## config.mk

```make
export PLATFORM = ihp-sg13g2
export DESIGN_NAME = btn_conditioner
export DESIGN_NICKNAME = d
export VERILOG_FILES = /design/src/rtl/btn_conditioner.sv
export SDC_FILE = /design/constraint.sdc
export NUM_CORES = 1
export LEC_CHECK = 0
export BUFFER_PORTS_ARGS = -buffer_cell sg13g2_buf_2
export CAP_MARGIN = 20
export CORE_ASPECT_RATIO = 0.6
export CORE_MARGIN = 18
export CORE_UTILIZATION = 32
export DETAILED_ROUTE_END_ITERATION = 6
export GPL_TIMING_DRIVEN = 0
export PLACE_DENSITY = 0.6
export SETUP_SLACK_MARGIN = 0.05
export SKIP_CTS_REPAIR_TIMING = 1
export SLEW_MARGIN = 20
export SYNTH_ARGS = -nofsm -noshare
export SYNTH_HDL_FRONTEND = slang
export SYNTH_SLANG_ARGS = --single-unit
```

## constraint.sdc

```tcl
create_clock -name cclk_i -period 1.75 [get_ports cclk_i]
set_clock_uncertainty 0.15 [all_clocks]
set_input_delay 0.4375 -clock cclk_i [delete_from_list [all_inputs] [get_ports cclk_i]]
set_output_delay 0.4375 -clock cclk_i [all_outputs]
set_load 0.1 [all_outputs]
```

## src/rtl/btn_conditioner.sv

```systemverilog
// btn_conditioner: synchronises a raw push-button pin, debounces it with a hold-stable
// counter and emits registered PRESS / RELEASE / LONG_PRESS pulses plus the clean level.
module btn_conditioner #(
  parameter int DEBOUNCE_CYCLES = 500000,
  parameter int HOLD_CYCLES     = 50000000,
  parameter int CNT_W           = 26
) (
  input  logic cclk_i,
  input  logic rst_i,
  input  logic btn_i,
  output logic level_o,
  output logic press_o,
  output logic release_o,
  output logic long_press_o
);

  localparam logic [1:0] IDLE_LOW  = 2'd0;
  localparam logic [1:0] WAIT_HIGH = 2'd1;
  localparam logic [1:0] IDLE_HIGH = 2'd2;
  localparam logic [1:0] WAIT_LOW  = 2'd3;

  localparam logic [CNT_W-1:0] DCNT_MAX = CNT_W'(DEBOUNCE_CYCLES - 1);

  logic             sync1_q, sync2_q;
  logic [1:0]       state_q, state_d;
  logic [CNT_W-1:0] dcnt_q, dcnt_d;
  logic             level_q, level_d;
  logic             press_q, press_d;
  logic             release_q, release_d;

  always_ff @(posedge cclk_i or posedge rst_i) begin
    if (rst_i) begin
      sync1_q <= 1'b0;
      sync2_q <= 1'b0;
    end else begin
      sync1_q <= btn_i;
      sync2_q <= sync1_q;
    end
  end

  // Any sample that agrees with the current level drops back to the idle state,
  // so dcnt only ever counts an unbroken run of disagreeing samples.
  always_comb begin
    state_d   = state_q;
    dcnt_d    = dcnt_q;
    level_d   = level_q;
    press_d   = 1'b0;
    release_d = 1'b0;
    case (state_q)
      IDLE_LOW: begin
        if (sync2_q) begin
          state_d = WAIT_HIGH;
          dcnt_d  = '0;
        end
      end
      WAIT_HIGH: begin
        if (!sync2_q) begin
          state_d = IDLE_LOW;
        end else if (dcnt_q == DCNT_MAX) begin
          state_d = IDLE_HIGH;
          level_d = 1'b1;
          press_d = 1'b1;
        end else begin
          dcnt_d = dcnt_q + CNT_W'(1);
        end
      end
      IDLE_HIGH: begin
        if (!sync2_q) begin
          state_d = WAIT_LOW;
          dcnt_d  = '0;
        end
      end
      WAIT_LOW: begin
        if (sync2_q) begin
          state_d = IDLE_HIGH;
        end else if (dcnt_q == DCNT_MAX) begin
          state_d   = IDLE_LOW;
          level_d   = 1'b0;
          release_d = 1'b1;
        end else begin
          dcnt_d = dcnt_q + CNT_W'(1);
        end
      end
      default: state_d = IDLE_LOW;
    endcase
  end

  always_ff @(posedge cclk_i or posedge rst_i) begin
    if (rst_i) begin
      state_q   <= IDLE_LOW;
      dcnt_q    <= '0;
      level_q   <= 1'b0;
      press_q   <= 1'b0;
      release_q <= 1'b0;
    end else begin
      state_q   <= state_d;
      dcnt_q    <= dcnt_d;
      level_q   <= level_d;
      press_q   <= press_d;
      release_q <= release_d;
    end
  end

  assign level_o   = level_q;
  assign press_o   = press_q;
  assign release_o = release_q;

  generate
    if (HOLD_CYCLES == 0) begin : g_no_hold
      assign long_press_o = 1'b0;
    end else begin : g_hold
      localparam logic [CNT_W-1:0] HCNT_MAX = CNT_W'(HOLD_CYCLES - 1);

      logic [CNT_W-1:0] hcnt_q, hcnt_d;
      logic             fired_q, fired_d;
      logic             long_q, long_d;

      // A release on the threshold edge wins, keeping one pulse per cycle.
      always_comb begin
        hcnt_d  = hcnt_q;
        fired_d = fired_q;
        long_d  = 1'b0;
        if (press_d) begin
          hcnt_d  = '0;
          fired_d = 1'b0;
        end else if (level_q) begin
          if (hcnt_q != HCNT_MAX) begin
            hcnt_d = hcnt_q + CNT_W'(1);
          end
          if (hcnt_d == HCNT_MAX && !fired_q && !release_d) begin
            long_d  = 1'b1;
            fired_d = 1'b1;
          end
        end
      end

      always_ff @(posedge cclk_i or posedge rst_i) begin
        if (rst_i) begin
          hcnt_q  <= '0;
          fired_q <= 1'b0;
          long_q  <= 1'b0;
        end else begin
          hcnt_q  <= hcnt_d;
          fired_q <= fired_d;
          long_q  <= long_d;
        end
      end

      assign long_press_o = long_q;
    end
  endgenerate

endmodule

```

==> run_results.csv, run 1 <==
group,metric,value,unit
worst_setup_path,r2r-start,"dcnt_q[15]",
worst_setup_path,startpoint,"dcnt_q[15]",
layout,layout_common_cells,"buf_1, dfrbpq_1, nor2_1, o21ai_1, nand3_1",
floorplan,row_count,27,
clocking,ctsHtreeMaxLevel,4,
synth,syn_inst,352,
clocking,root_buffer,"buf_8",
floorplan,pin_count,7,
synth,yosysWarningCount,1,
worst_setup_path,end_kind,"register",
sta,max_freq,0.592,GHz
synth,ys_seq_elements,61,
worst_setup_path,worstPathMaxFanout,8,
floorplan,core_area,17700,um2
drt,drtAntennaViolNets,0,
global_routing,overflow,0,
sta,finalCriticalPeriod,1.69,ns
layout,fin_util,41.9,%
pwr,p_total,4020,uW
synth,ys_seq_area_share,51.3,%
sta,rsz0062_at_grt,"yes",
sta,finalCritPeriodShare,96.5,%
floorplan,die_area,29500,um2
synth,synth_xor_xnor_area_share,6.48,%
drt,wire_per_inst,24.6,um
synth,synthMuxAreaShare,2.18,%
drt,dr.first_iter.drc_count,169,
clocking,cts.sinks,61,
clocking,cts-buffers-inserted,17,
sta,hold_viol,0,
run_status,status,"finished, violations left",
hold_path,worstHoldStart,"sync1_q",
drt,via_per_inst,6.45,
drt,via_count,2830,
synth,synthesis.area,5830,um2
layout,final_cells,439,
placement,hpwl,7390,um
drt,wl,10800,um
placement,port_buffers,6,
synth,synth-simple-area-share,29.0,%
drt,routed-wl-metal4,320,um
synth,synth_comb_area_leader,"simple AND/OR/NAND/NOR gates",
worst_setup_path,crit_arrival,1.71,ns
floorplan,initial_core_util,32.9,%
clocking,clk_latency,0.29,ns
drt,highest_layer,"Metal5",
pwr,leakage,0.692,uW
global_routing,grt_usage,4.96,%
synth,synth_compound_area_share,7.19,%
floorplan,die_w,210,um
placement,gp_congestion,0.443,
worst_setup_path,worstRegToRegCells,10,
sta,fanout_violations,1,
worst_setup_path,critPathLaunchType,"register",
sta,slew_violations,0,
hold_path,hold_path.class,"register to register",
floorplan,nWellTaps,0,
layout,antennaDiodeCount,0,
layout,drive_gt1_share,15.9,%
global_routing,grt_pass1_wl,16900,um
pwr,ir_drop,5890,uV
clocking,clk_pin_slew,0.03,ns
sta,setup_viol_count_final,0,
synth,syn_nets,355,
job,maxCapViolCount,0,
hold_path,holdPathStages,0,
sta,maxSlewHeadroom,78.7,%
layout,seq_area,3000,um2
pwr,pwr_density_cell,541,nW/um2
placement,dp.cells,379,
worst_setup_path,path_class,"register to register",
global_routing,antenna_found_initial,0,
run_status,failed_checks,"fanout limit",
floorplan,die_y,141,um
layout,fillers,1071,
layout,finalNetCount,429,
worst_setup_path,critPathRequiredTime,1.77,ns
clocking,cts_tree,"done",
drt,drcViolationCount,0,
synth,postSynthAreaPerCell,16.6,um2
drt,wl_metal2,5260,um
synth,synth.distinct_cells,28,
drt,dr_wl_metal3,5220,um
layout,mostFrequentLayoutCell,"buf_1",
layout,multiInputGateArea,2740,um2
clocking,cts.path.max_buffers,2,
global_routing,first_global_vias,2752,
layout,syn_to_final_growth,27.4,%
sta,worst_pin_slew,0.535,ns
drt,dr.pass1.iters,4,
global_routing,grt_max_degree,17,
-- synthesized netlist by cell type (all sizes together) --
| library cell | count | share of area [%] |
|---|---|---|
| a21oi | 12 | 1.9 |
| and4 | 5 | 1.2 |
| nand4 | 20 | 3.7 |
| nand2 | 19 | 2.4 |
| or3 | 3 | 0.65 |
| nor3 | 18 | 2.9 |
| and3 | 3 | 0.65 |
| nor2 | 50 | 6.2 |
| nor2b | 8 | 1.2 |
| or2 | 3 | 0.47 |
| nand3b | 3 | 0.65 |
| a22oi | 1 | 0.19 |
| nand2b | 3 | 0.47 |
| dfrbpq | 61 | 51 |
| o21ai | 33 | 5.1 |
| inv | 16 | 1.5 |
| xor2 | 18 | 4.5 |
| or4 | 6 | 1.5 |
| buf | 13 | 2.3 |
| and2 | 6 | 0.93 |
| mux2 | 7 | 2.2 |
| nand3 | 24 | 3.7 |
| nor4 | 12 | 2.2 |
| xnor2 | 8 | 2.0 |
-- critical path, stage by stage, from the launching register on --
cell	delay, ns
dfrbpq_2	0.19
nand4_1	0.12
buf_2	0.11
or4_1	0.22
or4_1	0.22
buf_8	0.09
nor3_2	0.14
buf_8	0.14
buf_16	0.08
buf_16	0.07
nor2_2	0.03
-- worst paths after layout --
| check | slack, ns | end |
|---|---|---|
| min reg2reg | 0.04 | sync2_q |
| min in group asynchronous | 0.45 | press_o |
| max | 0.06 | g_hold.hcnt_q[12] |
| min | 0.04 | sync2_q |
| max in group asynchronous | 0.42 | g_hold.hcnt_q[16] |
| max reg2reg | 0.06 | g_hold.hcnt_q[12] |
-- power by group --
group	internal [uW]	total (uW)	switching, uW
Clock	1450	1990	547
Combinational	23.1	71.9	48.8
Sequential	1920	1950	25.1
-- cells by family after synthesis --
| group | count (synthesis) |
|---|---|
| AO/OA/AOI/OAI | 46 |
| flip-flops | 61 |
| XOR/XNOR | 26 |
| buffers and inverters | 29 |
| AND/OR/NAND/NOR | 183 |
| multiplexers | 7 |
-- per-layer routing --
metal | track usage, % | vias to the layer above
Metal5 | 0 | -
Metal4 | 0 | 2
Metal3 | 8.71 | 74
Metal2 | 11.5 | 1303
Metal1 | - | 1451
-- cell type report --
class	instances	share of cell area [%]
repair buffers	55	7.50
plain buffers	13	2.54
clock buffers	29	11.3
flip-flops and latches	61	40.4
clock inverters	3	0.220
inverters	16	1.20
multi-input cells	262	36.9
-- per-stage QoR --
stage / setup slack (ns) / area, um2 / setup TNS (ns) / hold slack [ns]
floorplan: 0.211 / 5830 / 0 / 0.0336
global placement: -0.0997 / 5890 / -1.99 / 0.0373
detailed placement: -0.267 / 6040 / -4.91 / 0.0372
CTS: -0.281 / 6890 / -5.23 / 0.0448
global route: -0.00920 / 7420 / -0.0319 / 0.0520
finish: 0.0607 / 7420 / 0 / 0.0441
-- flip-flops by register name, indices dropped and copies added (netlist names) --
signal	flops
dcnt_q	26
g_hold.hcnt_q	26
state_q	2
g_hold.fired_q	1
level_o	1
long_press_o	1
press_o	1
release_o	1
sync1_q	1
sync2_q	1
Power figures use the tool's default switching activity.
==> inputs of run 2 (changes only) <==
==> constraint.sdc (replaced) <==
create_clock -name cclk_i -period 1.75 [get_ports cclk_i]
set_clock_uncertainty 0.15 [all_clocks]
set_input_delay 0.4375 -clock cclk_i [delete_from_list [all_inputs] [get_ports cclk_i]]
set_output_delay 0.4375 -clock cclk_i [all_outputs]
set_load 0.05 [all_outputs]
==> run 2 against run 1 <==
The flow still finishes with violations (fanout limit). Routed wire length up 2.0%. Total power down 3.2%. Clock power down 6%. Critical path type unchanged.
==> run_results.csv, run 2 (synthesized netlist as in run 1, its figures left out) <==
group,metric,value,unit
sta,rsz0062_at_grt,"yes",
drt,via_per_inst,6.37,
layout,multiInputGateArea,2760,um2
worst_setup_path,critPathRequiredTime,1.77,ns
worst_setup_path,critPathLaunchType,"register",
floorplan,initial_core_util,32.9,%
clocking,cts.sinks,61,
pwr,ir_drop,8520,uV
layout,seq_area,3000,um2
placement,hpwl,7400,um
global_routing,antenna_found_initial,0,
clocking,clk_latency,0.29,ns
placement,gp_congestion,0.442,
sta,tns,0,ns
worst_setup_path,end_kind,"register",
drt,wl,11000,um
layout,top_regs,"dcnt_q x26, g_hold.hcnt_q x26, state_q x2",
clocking,root_buffer,"buf_8",
sta,worst_pin_slew,0.340,ns
sta,slew_violations,0,
sta,finalCritPeriodShare,95.8,%
floorplan,pin_count,7,
pwr,leakage,0.693,uW
placement,dp.cells,379,
floorplan,row_count,27,
layout,syn_to_final_growth,29.1,%
drt,via_count,2881,
global_routing,grt_max_degree,17,
worst_setup_path,endpoint,"g_hold.hcnt_q[12]",
worst_setup_path,startpoint,"dcnt_q[18]",
pwr,pwr_density_cell,517,nW/um2
layout,drive_gt1_share,15.5,%
placement,port_buffers,6,
hold_path,hold_path.class,"register to register",
sta,maxSlewHeadroom,86.4,%
drt,drcViolationCount,0,
run_status,failed_checks,"fanout limit",
job,maxCapViolCount,0,
layout,final_cells,452,
sta,setup_viol_count_final,0,
worst_setup_path,rrSetupSlack,0.07,ns
sta,hold_viol,0,
worst_setup_path,crit_arrival,1.70,ns
global_routing,grt_usage,4.92,%
floorplan,core_area,17700,um2
clocking,cts_tree,"done",
worst_setup_path,worstPathMaxFanout,8,
drt,dr.first_iter.drc_count,167,
worst_setup_path,r2r-start,"dcnt_q[18]",
floorplan,die_w,210,um
drt,dr.pass1.iters,4,
run_status,status,"finished, violations left",
layout,mostFrequentLayoutCell,"buf_1",
sta,max_freq,0.596,GHz
worst_setup_path,worstRegToRegCells,10,
global_routing,overflow,0,
layout,antennaDiodeCount,0,
layout,layout_common_cells,"buf_1, dfrbpq_1, nor2_1, o21ai_1, nand3_1",
worst_setup_path,path_class,"register to register",
clocking,clk_pin_slew,0.03,ns
clocking,cts.path.max_buffers,2,
drt,wire_per_inst,24.4,um
worst_setup_path,timing.rr.end,"g_hold.hcnt_q[12]",
global_routing,first_global_vias,2783,
floorplan,die_area,29500,um2
floorplan,nWellTaps,0,
drt,drtAntennaViolNets,0,
global_routing,grt_pass1_wl,17000,um
layout,fillers,1040,
layout,finalNetCount,454,
sta,fanout_violations,1,
clocking,cts-buffers-inserted,17,
sta,finalCriticalPeriod,1.68,ns
floorplan,die_y,141,um
clocking,ctsHtreeMaxLevel,4,
## run 2: cell count changes in the layout (fill, tap and decap cells not counted), sizes merged
cell / change
buf: +13
## run 2: worst min path at each step
stage                     startpoint       to  depth (start not counted)
after detailed placement     sync1_q  sync2_q                          0
after CTS                    sync1_q  sync2_q                          0
after floorplan              sync1_q  sync2_q                          0
after global routing         sync1_q  sync2_q                          0
after global placement       sync1_q  sync2_q                          0
final                        sync1_q  sync2_q                          0
## run 2: area by class of cell
class | instances | area share [%]
Buffer | 13 | 2.60
Clock buffer | 17 | 9.96
Clock inverter | 3 | 0.217
Inverter | 16 | 1.18
Multi-Input combinational cell | 262 | 36.7
Sequential cell | 61 | 39.8
Timing Repair Buffer | 80 | 9.52
## run 2: stage by stage
step	instance area (um2)	util [%]	worst slack, ns	hold WS [ns]	total power [uW]
after floorplan	5830	-	0.193	0.0336	2000
after global placement	5880	33.2	-0.106	0.0363	2020
after detailed placement	6040	34.0	-0.303	0.0392	2030
after CTS	6800	38.4	-0.325	0.0475	3900
after global routing	7520	42.4	-0.0264	0.0510	3980
final	7520	42.4	0.0734	0.0442	3890
## run 2: power by group
group          switching (uW)  internal [uW]
registers                24.9           1920
logic                    47.5           23.0
clock network             500           1370
## run 2: critical path, cell delays in order (launching register included)
cell and delay (ns):
dfrbpq_2 0.19, nand4_1 0.10, buf_2 0.11, or4_1 0.22, or4_1 0.22, buf_8 0.09
nor3_2 0.15, buf_8 0.14, buf_16 0.08, buf_16 0.07, nor2_2 0.03
## run 2: routing by layer
layer   wire length, um  global-route usage, %  share of wire [%]
Metal5                0                      0                  0
Metal4              297                 0.0462                2.7
Metal2             5610                   11.3                 51
Metal3             5120                   8.61                 46
